<file path="src/rtl/ex_mem_pipe_reg.sv">
// EX/MEM pipeline register with a valid/ready handshake and a 2-entry skid buffer.
// Entry M drives the MEM stage. Entry S catches an instruction accepted while M is stalled.
module ex_mem_pipe_reg #(
  parameter int DATA_W = 32,
  parameter int REG_W  = 5,
  parameter int WB_W   = 2,
  parameter int M_W    = 2
) (
  input  logic              clk,
  input  logic              rst,
  input  logic              flush,
  input  logic              in_valid,
  output logic              in_ready,
  input  logic [WB_W-1:0]   ctlwb_in,
  input  logic [M_W-1:0]    ctlm_in,
  input  logic [DATA_W-1:0] adder_in,
  input  logic [DATA_W-1:0] alu_result_in,
  input  logic              zero_in,
  input  logic [DATA_W-1:0] rdata2_in,
  input  logic [REG_W-1:0]  muxout_in,
  output logic              out_valid,
  input  logic              out_ready,
  output logic [WB_W-1:0]   ctlwb_out,
  output logic [M_W-1:0]    ctlm_out,
  output logic [DATA_W-1:0] adder_out,
  output logic [DATA_W-1:0] alu_result_out,
  output logic              alu_zero,
  output logic [DATA_W-1:0] rdata2_out,
  output logic [REG_W-1:0]  muxout_out,
  output logic [1:0]        occupancy
);

  typedef struct packed {
    logic [WB_W-1:0]   ctlwb;
    logic [M_W-1:0]    ctlm;
    logic [DATA_W-1:0] adder;
    logic [DATA_W-1:0] alu_result;
    logic              zero;
    logic [DATA_W-1:0] rdata2;
    logic [REG_W-1:0]  muxout;
  } entry_t;

  // The encoding equals the number of held entries, so occupancy is the state itself.
  typedef enum logic [1:0] {
    EMPTY = 2'd0,
    ONE   = 2'd1,
    FULL  = 2'd2
  } state_e;

  state_e state_q, state_d;
  entry_t m_q, m_d;
  entry_t s_q, s_d;
  entry_t in_entry;
  logic   in_fire;
  logic   out_fire;

  assign in_entry = '{
    ctlwb:      ctlwb_in,
    ctlm:       ctlm_in,
    adder:      adder_in,
    alu_result: alu_result_in,
    zero:       zero_in,
    rdata2:     rdata2_in,
    muxout:     muxout_in
  };

  // Both handshake outputs depend only on registered state, never on out_ready.
  assign in_ready  = (state_q != FULL);
  assign out_valid = (state_q != EMPTY);
  assign in_fire   = in_valid & in_ready;
  assign out_fire  = out_valid & out_ready;
  assign occupancy = state_q;

  // NOTE: every signal written here gets a default first, so no path can infer a latch.
  always_comb begin
    state_d = state_q;
    m_d     = m_q;
    s_d     = s_q;
    if (flush) begin
      // Entry contents are kept so the data outputs still show the last loaded value.
      state_d = EMPTY;
    end else begin
      unique case (state_q)
        EMPTY: begin
          if (in_fire) begin
            state_d = ONE;
            m_d     = in_entry;
          end
        end
        ONE: begin
          if (in_fire && out_fire) begin
            m_d = in_entry;
          end else if (out_fire) begin
            state_d = EMPTY;
          end else if (in_fire) begin
            state_d = FULL;
            s_d     = in_entry;
          end
        end
        FULL: begin
          if (out_fire) begin
            state_d = ONE;
            m_d     = s_q;
          end
        end
        default: state_d = EMPTY;
      endcase
    end
  end

  // NOTE: sequential state uses non-blocking assignments so every register samples pre-edge values.
  // NOTE: the entries are reset as well, because the data outputs must read 0 after reset.
  always_ff @(posedge clk) begin
    if (rst) begin
      state_q <= EMPTY;
      m_q     <= '0;
      s_q     <= '0;
    end else begin
      state_q <= state_d;
      m_q     <= m_d;
      s_q     <= s_d;
    end
  end

  // Control is squashed on a bubble so MEM/WB never writes; data fields simply hold.
  assign ctlwb_out      = out_valid ? m_q.ctlwb : '0;
  assign ctlm_out       = out_valid ? m_q.ctlm  : '0;
  assign adder_out      = m_q.adder;
  assign alu_result_out = m_q.alu_result;
  assign alu_zero       = m_q.zero;
  assign rdata2_out     = m_q.rdata2;
  assign muxout_out     = m_q.muxout;

endmodule

</file>
<file path="config.mk">
export PLATFORM = asap7
export DESIGN_NAME = ex_mem_pipe_reg
export DESIGN_NICKNAME = d
export VERILOG_FILES = /design/src/rtl/ex_mem_pipe_reg.sv
export SDC_FILE = /design/constraint.sdc
export NUM_CORES = 1
export LEC_CHECK = 0
export BUFFER_PORTS_ARGS = -buffer_cell BUFx2_ASAP7_75t_R
export CAP_MARGIN = 20
export CORE_ASPECT_RATIO = 0.5
export CORE_MARGIN = 1
export CORE_UTILIZATION = 45
export CORNER = BC
export DETAILED_ROUTE_END_ITERATION = 8
export PLACE_DENSITY = 0.7
export SLEW_MARGIN = 20
export SYNTH_ARGS = -nofsm -noshare
export SYNTH_HDL_FRONTEND = slang
export SYNTH_SLANG_ARGS = --single-unit
</file>
<file path="constraint.sdc">
# times in ps, capacitances in fF
create_clock -name clk -period 240 [get_ports clk]
set_input_delay 24 -clock clk [delete_from_list [all_inputs] [get_ports clk]]
set_output_delay 24 -clock clk [all_outputs]
set_load 10 [all_outputs]
</file>
# After elaboration in Yosys (flattened, before gate mapping)
# Cells that the tools add are included.
dict set report totals {
  ff_bits 214
  inputBits 111
  output_inout_bits 110
  elab_cells 48
}
dict set report classes {
  n_eq_ne 8
  n_mux 12
  bitwise_logic 5
  n_reduce_logical 8
}
# operator n
set op_table {}
lappend op_table {{$mux W106} 3}
lappend op_table {{$pmux W106 S3} 1}
lappend op_table {{$mux W2} 7}
lappend op_table {{$ne A2 B2 Y1 const B} 5}
lappend op_table {{$reduce_and A5 Y1} 2}
lappend op_table {{$pmux W2 S3} 1}
lappend op_table {{$reduce_and A4 Y1} 1}
lappend op_table {{$ne A3 B3 Y1 const B} 1}
lappend op_table {{$not A1 Y1} 3}
lappend op_table {{$reduce_bool A3 Y1} 1}
lappend op_table {{$and A1 B1 Y1} 2}
lappend op_table {{$eq A2 B1 Y1 const B} 1}
lappend op_table {{$eq A2 B2 Y1 const B} 1}
lappend op_table {{$logic_not A2 Y1} 1}
lappend op_table {{$reduce_bool A2 Y1} 1}
lappend op_table {{$reduce_or A2 Y1} 1}
lappend op_table {{$logic_and A1 B1 Y1} 1}

# Longest topological paths before layout
# Gate-level depths: netlist (run 1).
dict set report depth {
  ltp_word 6
  depth_mapped 7
}

# Least setup slack after synthesis (run 1)
# OpenSTA, ideal clock, no wires.
dict set report synth_timing {
  kind {reg2reg}
  from {register state_q[1], in the netlist occupancy[1]}
  to {register m_q (netlist bit alu_result_out[18])}
  setup_time_ps 15.0
  arrival_time_ps 180.7
  t_required_ps 225.0
  setup_slack_ps 44.3
  path_stages_with_launch 7
  n_path_buf 2
  synth_period_minus_slack_ps 195.7
  cell_sequence {DFFHQNx1 -> INVx2 -> NAND2x1 -> BUFx2 -> BUFx2 -> OA211x2 -> AO21x2}
}
dict set report synth_via {
  elab_chain_cells 5
  word_cells_on_any_way 14
  classes_between {eq/ne: 6; mux: 1; bitwise: 2; reduce/logical: 5}
}
# item line
set synth_rtl {}
lappend synth_rtl {{start: declaration} 50} ;# state_e state_q, state_d;
lappend synth_rtl {{start signal: assignment} 119} ;# state_q <= state_d;
lappend synth_rtl {{$ne A2 B2 Y1 *} 68} ;# assign in_ready = (state_q != FULL);
lappend synth_rtl {{net in_ready} 13} ;# output logic in_ready,
lappend synth_rtl {{$and A1 B1 Y1 *} 70} ;# assign in_fire = in_valid & in_ready;
lappend synth_rtl {{$logic_and A1 B1 Y1} 91} ;# if (in_fire && out_fire) begin
lappend synth_rtl {{$ne A2 B2 Y1 (no source line)} --}
lappend synth_rtl {{$reduce_and A5 Y1 (no source line) *} --}
lappend synth_rtl {{end signal: assignment} 120} ;# m_q <= m_d;
lappend synth_rtl {{end: declaration} 51} ;# entry_t m_q, m_d;
# Mark *: on every way through the listed nets, which the timed path passes. The rest lies on a longest branch.
# A chain may end at the register's enable or synchronous reset.

# Worst setup path in the final report (run 1)
dict set report layout_timing {
  from {register state_q[1], in the netlist occupancy[1]}
  to {output port in_ready}
}
dict set report layout_via {
  elab_chain_cells 1
}
# item line
set layout_rtl {}
lappend layout_rtl {{$ne A2 B2 Y1} 68}
lappend layout_rtl {{end: declaration} 13}
# No other way between the ends.

==> results of run 1 <==
[layer usage]
layer	up-vias	share of wire [%]	GRT usage [%]
M1	4881	-	-
M3	817	51	21.4
M4	210	8.1	1.95
M7	-	0	0
M2	6748	36	21.1
M6	0	0	0
M5	0	5.1	2.88
[sequential cells by signal, summed over array words and instances (netlist names)]
| name | flops |
|---|---|
| s_q | 106 |
| occupancy | 2 |
| alu_result_out | 32 |
| m_q | 4 |
| rdata2_out | 32 |
| adder_out | 32 |
| alu_zero | 1 |
| muxout_out | 5 |
[cell usage after synthesis, drive strengths merged (2+ instances only)]
| cell type | instances |
|---|---|
| OA211 | 319 |
| BUF | 229 |
| INV | 218 |
| DFFHQN | 214 |
| AO21 | 213 |
| NAND2 | 109 |
| NOR2 | 5 |
| AND2 | 2 |
| OAI21 | 2 |
[repair_timing]
item,CTS,global route
endpoints found under the setup margin,8,8
setup buffers,2,0
resized for setup,5,10
endpoints found under the hold margin,107,0
hold buffers,215,0
[final timing paths]
kind / startpoint / to / slack, ps / cells after the start
worst max-delay path: occupancy[1] / in_ready / 4 / 4
worst min-delay path: adder_in[14] / s_q[84] / 3 / 4
worst max register to register: occupancy[0] / rdata2_out[26] / 21 / 6
worst min register to register: s_q[85] / s_q[85] / 57 / 2
[stage by stage]
step                setup WS (ps)  TNS (ps)  total power, mW
global placement             34.6         0             1.98
finish                       4.10         0             3.05
floorplan                    44.3         0             1.91
detailed placement           31.2         0             1.99
CTS                        -0.979     -1.83             3.06
global route                -3.67     -3.67             3.11
[cells by family after synthesis]
group / after synthesis / synth area share, %
compound gates: 536 / 36.4
buf+inv: 447 / 17.0
simple gates: 120 / 6.77
flops: 214 / 39.9
[layout make-up]
cell class | instances | share of cell area, %
Clock buffer | 19 | 2.56
Clock inverter | 1 | 0.0552
Inverter | 218 | 5.18
Multi-Input combinational cell | 656 | 36.5
Sequential cell | 214 | 33.7
Tap cell | 121 | 1.91
Timing Repair Buffer | 471 | 20.0
[worst max-delay path, cell delays in order (launching register included)]
cell	delay, ps
DFFHQNx2	50
INVx2	16
NAND2x2	15
BUFx6f	27
BUFx6f	26
[power by group through the flow]
stage                     registers, mW  clock network [mW]  logic (mW)
after floorplan                    1.47                   0       0.437
after global placement             1.47                   0       0.510
after detailed placement           1.47                   0       0.513
after CTS                          1.43                1.03       0.594
after global routing               1.43                1.06       0.615
final                              1.43                1.02       0.596
==> flow_summary.toml, run 1 <==
[power_and_ir_drop]
leakage_nw = 122
switchingPower_mw = 0.819
clockPowerShare_pct = 33.6
p_int_mw = 2.23
power.density_nw_per_um2 = 16500
seqPwrFrac_pct = 46.8
ir_drop_v = 0.00631
p_comb_share_pct = 19.6
power_switching_share_pct = 26.9

[global_routing]
grt_max_degree = 99
grt_pass1_vias = 12000
grt_util_all_layers_pct = 9.80
grt_pass1_wl_um = 5670
grt_overflow = 0

[placed_design]
placed_cell_area_um2 = 164
dp_hpwl_um = 2190
placed_cells = 1463
place_congestion = 0.557
io_buffer_count = 220

[timing]
maxSlewViolCount = 0
final-hold-violation-count = 0
timing.hold.ws_ps = 3.21
fin_crit_ps = 236
rsz0062_at_grt = "true"
setup_viol = 0
max_freq_mhz = 4240
timing.final.crit_share_pct = 98.3
worst-slew-pin-transition_ps = 138
maxSlewHeadroom_pct = 56.8
skew_ps = 8.24

[final_layout]
finalNetCount = 1684
ff_latch_area_um2 = 62.4
antenna_cells = 0
fin_util_pct = 54.3
final_cell_mix = "BUFx2 (432), OA211x2 (319), INVx1 (216)"
post_route_cells_drive_above_1_share_pct = 54.5
area_growth_pct = 18.3
fill_cells = 1721
final_cell_area_um2 = 185
layout_commonest_cell = "BUFx2"
multi_input_area_um2 = 67.6
stdcell_count = 1700

[clocking]
clkSinkCount = 214
path_clk_slew_ps = 26
cts_tree = "built"
clock-root-buffer = "BUFx8"
clockBufferDepth = 3
cts_htree_levels = 1
clock_latency_ps = 64
cts_buffers = 12

[detailed_routing]
drt-m2-wl_um = 1280
wl_m4_um = 293
antenna_left = 0
drt_pass1_iterations = 4
drt-total-wl_um = 3610
wl_per_cell_um = 2.12
wl_m3_um = 1850
vias = 12700
vias_per_cell = 7.44
post-route-drc-count = 0
drt_iter0_markers = 445

[synth]
ys_ff_latch = 214
synth_area_um2 = 156
synth_top_area_cell = "DFFHQNx1"
async_flop_share_pct = 0
yosys-top-cells-area = "DFFHQNx1 (40%), OA211x2 (24%), BUFx2 (9.7%), AO21x1 (9.7%), NAND2x1 (6.1%)"
yosysSeqAreaShare_pct = 39.9
yosys_warnings = 1
synth_top_area_share_pct = 39.9
synth_ff_type = "DFFHQNx1"
avgSynthCellArea_um2 = 0.119
synth.distinct_cells = 19
syn_nets = 1428
synth_cells = 1317

[flow_run]
max_cap_viol_count = 0

[floorplanning]
ios = 221
initial_core_util_pct = 45.9
die_area_um2 = 431
die_h_um = 15.2
rows = 48
core_area_um2 = 341
die_width_um = 28.4

[worst_setup_path]
path_class = "reg -> out"
worst_ep_required_time_ps = 216
worstPathArrival_ps = 212
critPathLaunchType = "flop"
path_max_fanout = 56
end_kind = "output pin"

[status]
status = "finished, final reports clean"

[min_path]
hp-class = "in -> reg"
Power figures use the tool's default switching activity.
==> run 2, diff against run 1 <==
--- a/config.mk
+++ b/config.mk
@@ -6,13 +6,13 @@
 export NUM_CORES = 1
 export LEC_CHECK = 0
 export BUFFER_PORTS_ARGS = -buffer_cell BUFx2_ASAP7_75t_R
-export CAP_MARGIN = 20
 export CORE_ASPECT_RATIO = 0.5
 export CORE_MARGIN = 1
-export CORE_UTILIZATION = 45
+export CORE_UTILIZATION = 50
 export CORNER = BC
 export DETAILED_ROUTE_END_ITERATION = 8
-export PLACE_DENSITY = 0.7
+export PLACE_DENSITY = 0.76
+export REMOVE_ABC_BUFFERS = 1
 export SLEW_MARGIN = 20
 export SYNTH_ARGS = -nofsm -noshare
 export SYNTH_HDL_FRONTEND = slang
==> run 2 against run 1 <==
Against the previous run: the flow now finishes with violations (negative setup slack); first-iteration DRC count decreased by 3.1%; via count increased by 1.5%; final area decreased by 1.6%; hold slack improved by 1.4 ps; cell count decreased by 2.4%; flip-flop and latch count unchanged; utilization increased by 4.4 points; sequential share of layout area increased by 0.57 points; combinational power decreased by 0.7%; clock skew decreased by 2.7 ps; non-clock buffer count decreased by 10; global-route usage increased by 1.1 points; critical path type is now reg -> reg; critical endpoint is now s_q[17]; largest cell class unchanged.
==> flow_summary.toml, run 2 (synthesis gave the netlist of run 1 again) <==
[power_and_ir_drop]
switchingPower_mw = 0.822
ir_drop_v = 0.00600
p_int_mw = 2.18
p_comb_share_pct = 19.7
power_switching_share_pct = 27.4
clockPowerShare_pct = 32.8
power_mw = 3.00
leakage_nw = 118
power.density_nw_per_um2 = 16500
seqPwrFrac_pct = 47.5

[timing]
final-hold-violation-count = 0
worst-slew-pin-transition_ps = 132
maxSlewViolCount = 0
skew_ps = 5.51
timing.final.crit_share_pct = 102
timing.hold.ws_ps = 4.57
max_freq_mhz = 4100
fin_ws_ps = -3.84
fin_crit_ps = 244
fin_setup_tns_ps = -8.64
setup_viol = 3
maxSlewHeadroom_pct = 58.7

[flow_run]
max_cap_viol_count = 0

[min_path]
hp-class = "in -> reg"
hold_start = "alu_result_in[30]"
hold_end = "s_q[68]"
hold_depth = 4

[worst_setup_path]
crit_chain = "BUFx3 -> BUFx3 -> OR4x2 -> BUFx24 -> NAND2x1 -> OA211x2"
path_max_fanout = 70
path_class = "reg -> reg"
rrSetupSlack_ps = -4
r2r_start = "occupancy[0]"
cpMostUsedCell = "BUFx3"
end_kind = "flop"
slowest_stage = "DFFHQNx2"
worst_ep_required_time_ps = 290
path_delay_family = "simple AND/OR/NAND/NOR gates"
timing.rr.end = "s_q[17]"
worstPathArrival_ps = 294
cp_num_buf_inv = 3
r2r_cells = 6
critPathLaunchType = "flop"
max_stage_delay_ps = 45

[global_routing]
grt_util_all_layers_pct = 10.9
use_m3_pct = 24.6
grtUsagem4_pct = 1.57
use_m2_pct = 23.1
grt_pass1_vias = 12200
grt_busiest_layer = "M3"
grt_max_degree = 96
grt_pass1_wl_um = 5760
grt_overflow = 0

[floorplanning]
die_area_um2 = 392
die_width_um = 27.0
initial_core_util_pct = 50.5
die_h_um = 14.5
rows = 46
core_area_um2 = 310
ios = 221

[final_layout]
finalNetCount = 1674
ff_latch_area_um2 = 62.4
fin_util_pct = 58.7
area_growth_pct = 16.3
final_cell_area_um2 = 182
layout_commonest_cell = "BUFx2"
fill_cells = 1495
largest_reg_flops = 106
stdcell_count = 1660
top_register = "s_q"
post_route_cells_drive_above_1_share_pct = 54.1
final_cell_mix = "BUFx2 (436), OA211x2 (319), INVx1 (216)"
multi_input_area_um2 = 67.5
antenna_cells = 0

[detailed_routing]
wl_per_cell_um = 2.20
drt-m2-wl_um = 1240
post-route-drc-count = 0
wl_m4_um = 282
vias_per_cell = 7.74
drt-total-wl_um = 3650
drt_pass1_iterations = 4
drt_iter0_markers = 431
antenna_left = 0
vias = 12800
wl_m3_um = 1940

[clocking]
clkSinkCount = 214
clockBufferDepth = 3
clock-root-buffer = "BUFx8"
cts_tree = "built"
clock_latency_ps = 61
path_clk_slew_ps = 18
cts_htree_levels = 1
cts_buffers = 12

[placed_design]
place_congestion = 0.552
dp_hpwl_um = 2190
placed_cell_area_um2 = 161
io_buffer_count = 220
placed_cells = 1424
dp_slack_ps = 33.6

[status]
violations = "negative setup slack"
status = "finished with violations"
==> run 2: cell count changes in the layout (fill, tap and decap cells not counted), moves of 3 or more <==
cell,previous run,this run
BUFx6f,20,12
BUFx2,432,436
BUFx3,15,12
BUFx4f,4,1
==> run 2: tightest hold or removal path, delay by kind of cell <==
| family | cells | cell delay, ps |
|---|---|---|
| buf+inv | 3 | 35 |
| compound gates | 1 | 21 |
==> run 2: area by class of cell <==
cell class                 count  share of cell area, %
tap                           92                   1.47
timing repair buffer         461                   19.3
sequential                   214                   34.3
inverter                     218                   5.26
clock inverter                 2                 0.0962
multi-input combinational    656                   37.1
clock buffer                  17                   2.39
==> run 2: routing by layer <==
layer  vias to the layer above  part of all wire (%)
M7                           -                     0
M6                           0                     0
M5                           0                   5.4
M4                         245                   7.7
M3                         862                    53
M2                        6881                    34
M1                        4860                     -
==> run 2: how the worst max path moves through the flow <==
stage	start	depth (start not counted)	endpoint	slack, ps
2_1_floorplan	occupancy[0]	2	s_q[0]	-592
3_5_place_dp	occupancy[1]	5	alu_result_out[3]	34
4_1_cts	occupancy[1]	3	occupancy[1]	0.6
6_report	occupancy[0]	6	s_q[17]	-4
3_3_place_gp	flush	5	alu_result_out[7]	36
5_1_grt	occupancy[1]	4	in_ready	-0.0003
==> run 2: power by group through the flow <==
| stage | sequential, mW | clock (mW) | combinational [mW] |
|---|---|---|---|
| floorplan | 1.48 | 0 | 0.396 |
| global placement | 1.47 | 0 | 0.504 |
| detailed placement | 1.47 | 0 | 0.508 |
| CTS | 1.43 | 0.987 | 0.590 |
| global route | 1.43 | 1.02 | 0.610 |
| finish | 1.43 | 0.985 | 0.592 |
==> run 2: repair_timing <==
action	4_1_cts	5_1_grt
hold buffers	215	0
setup buffers	2	0
gates resized for setup	9	3
pin swaps	0	1
endpoints found under the setup margin	8	17
hold endpoints to repair	107	0
==> run 3, diff against run 2 <==
--- a/config.mk
+++ b/config.mk
@@ -11,6 +11,7 @@
 export CORE_UTILIZATION = 50
 export CORNER = BC
 export DETAILED_ROUTE_END_ITERATION = 8
+export GPL_TIMING_DRIVEN = 0
 export PLACE_DENSITY = 0.76
 export REMOVE_ABC_BUFFERS = 1
 export SLEW_MARGIN = 20
==> run 3 against run 2 <==
Against the previous run: the run still ends with negative setup slack unresolved; critical path depth increased by 1; die area unchanged; clock skew grew 0.64 ps; global-route usage increased by 0.57 points; largest power group unchanged.
==> flow_summary.toml, run 3 (synthesis gave the netlist of run 1 again) <==
[status]
status = "finished with violations"
violations = "negative setup slack"

[global_routing]
grt_pass1_vias = 12400
grt_util_all_layers_pct = 11.5
grt_overflow = 0
grt_pass1_wl_um = 5980
grt_max_degree = 111

[timing]
fin_setup_tns_ps = -35.6
maxSlewHeadroom_pct = 23.0
fin_crit_ps = 245
maxSlewViolCount = 0
skew_ps = 6.15
final-hold-violation-count = 0
max_freq_mhz = 4070
worst-slew-pin-transition_ps = 246
setup_viol = 19
timing.hold.ws_ps = 5.16
fin_ws_ps = -5.49
rsz0062_at_grt = "true"
timing.final.crit_share_pct = 102

[floorplanning]
die_h_um = 14.5
rows = 46
initial_core_util_pct = 50.5
ios = 221
core_area_um2 = 310
die_width_um = 27.0
die_area_um2 = 392

[worst_setup_path]
max_stage_delay_ps = 65
end_kind = "flop"
crit_chain = "BUFx4 -> OR4x2 -> BUFx3 -> BUFx12f -> BUFx8 -> NAND2x1 -> OA211x2"
critPathLaunchType = "primary input"
path_class = "in -> reg"
worst_ep_required_time_ps = 291
worstPathArrival_ps = 296
path_max_fanout = 110
slowest_stage = "OR4x2"

[detailed_routing]
drt_pass1_iterations = 4
drt-total-wl_um = 4030
drt_iter0_markers = 416
antenna_left = 0
post-route-drc-count = 0
wl_per_cell_um = 2.38
vias_per_cell = 7.83
vias = 13300

[clocking]
clock-root-buffer = "BUFx8"
clockBufferDepth = 3
clock_latency_ps = 61
clkSinkCount = 214
cts_tree = "built"
path_clk_slew_ps = 18
cts_htree_levels = 1
cts_buffers = 12

[placed_design]
placed_cells = 1428
dp_hpwl_um = 2310
place_congestion = 0.547
io_buffer_count = 220

[final_layout]
largest_reg_flops = 106
post_route_cells_drive_above_1_share_pct = 56.0
top_register = "s_q"
final_cell_mix = "BUFx2 (435), OA211x2 (319), INVx1 (216)"
finalNetCount = 1709
layout_commonest_cell = "BUFx2"
antenna_cells = 0
stdcell_count = 1696
area_growth_pct = 22.5

[power_and_ir_drop]
power.density_nw_per_um2 = 16000
leakage_nw = 134
ir_drop_v = 0.00587

[min_path]
hp-class = "in -> reg"

[flow_run]
max_cap_viol_count = 0
run 3: what timing repair did:
item,in CTS,in global routing
setup buffers,16,6
hold buffers,215,0
gates cloned,4,11
setup endpoints to repair,210,57
gates resized for setup,9,27
hold endpoints to repair,107,0
pin swaps,2,5
run 3: area by class of cell:
type                       instances  area (µm²)
fill                            1419         118
multi-input combinational        657        68.5
sequential                       214        62.4
timing repair buffer             494        43.6
inverter                         218        9.64
clock buffer                      20        4.65
tap                               92        2.68
timing repair inverter             1      0.0875
run 3: worst paths after layout:
path | startpoint | endpoint | slack [ps] | cells past startpoint
setup / recovery | flush | s_q[103] | -5 | 7
hold / removal | rdata2_in[6] | s_q[11] | 5 | 4
setup reg to reg | occupancy[1] | rdata2_out[17] | 3 | 9
hold reg to reg | s_q[7] | s_q[7] | 57 | 2
run 3: power by group:
| group | internal (mW) | switching [mW] |
|---|---|---|
| clock network | 0.529 | 0.475 |
| logic | 0.295 | 0.334 |
| registers | 1.41 | 0.0206 |
| total | 2.23 | 0.830 |
run 3: worst max-delay path: cells and delay by family:
family | cells | cell delay [ps]
AND/OR/NAND/NOR | 2 | 74
buffers and inverters | 4 | 106
AO/OA/AOI/OAI | 1 | 20
run 3: per-stage QoR:
step                area (µm²)  utilization, %  setup slack, ps  power [mW]
finish                     192            61.8            -5.49        3.06
global placement           158            51.0             -796        2.02
floorplan                  139               -             -592        1.88
global route               192            61.8            -3.98        3.11
detailed placement         166            53.7             -110        2.01
CTS                        188            60.7            -13.9        3.05
run 3: metal layers:
layer,global-route usage [%],wire [µm],vias up,share of wire (%)
M7,0,0,-,0
M6,0,0,0,0
M5,3.97,264,0,6.6
M4,2.11,477,277,12
M3,25.2,2020,1140,50
M2,24.2,1270,6926,31
M1,-,-,4934,-
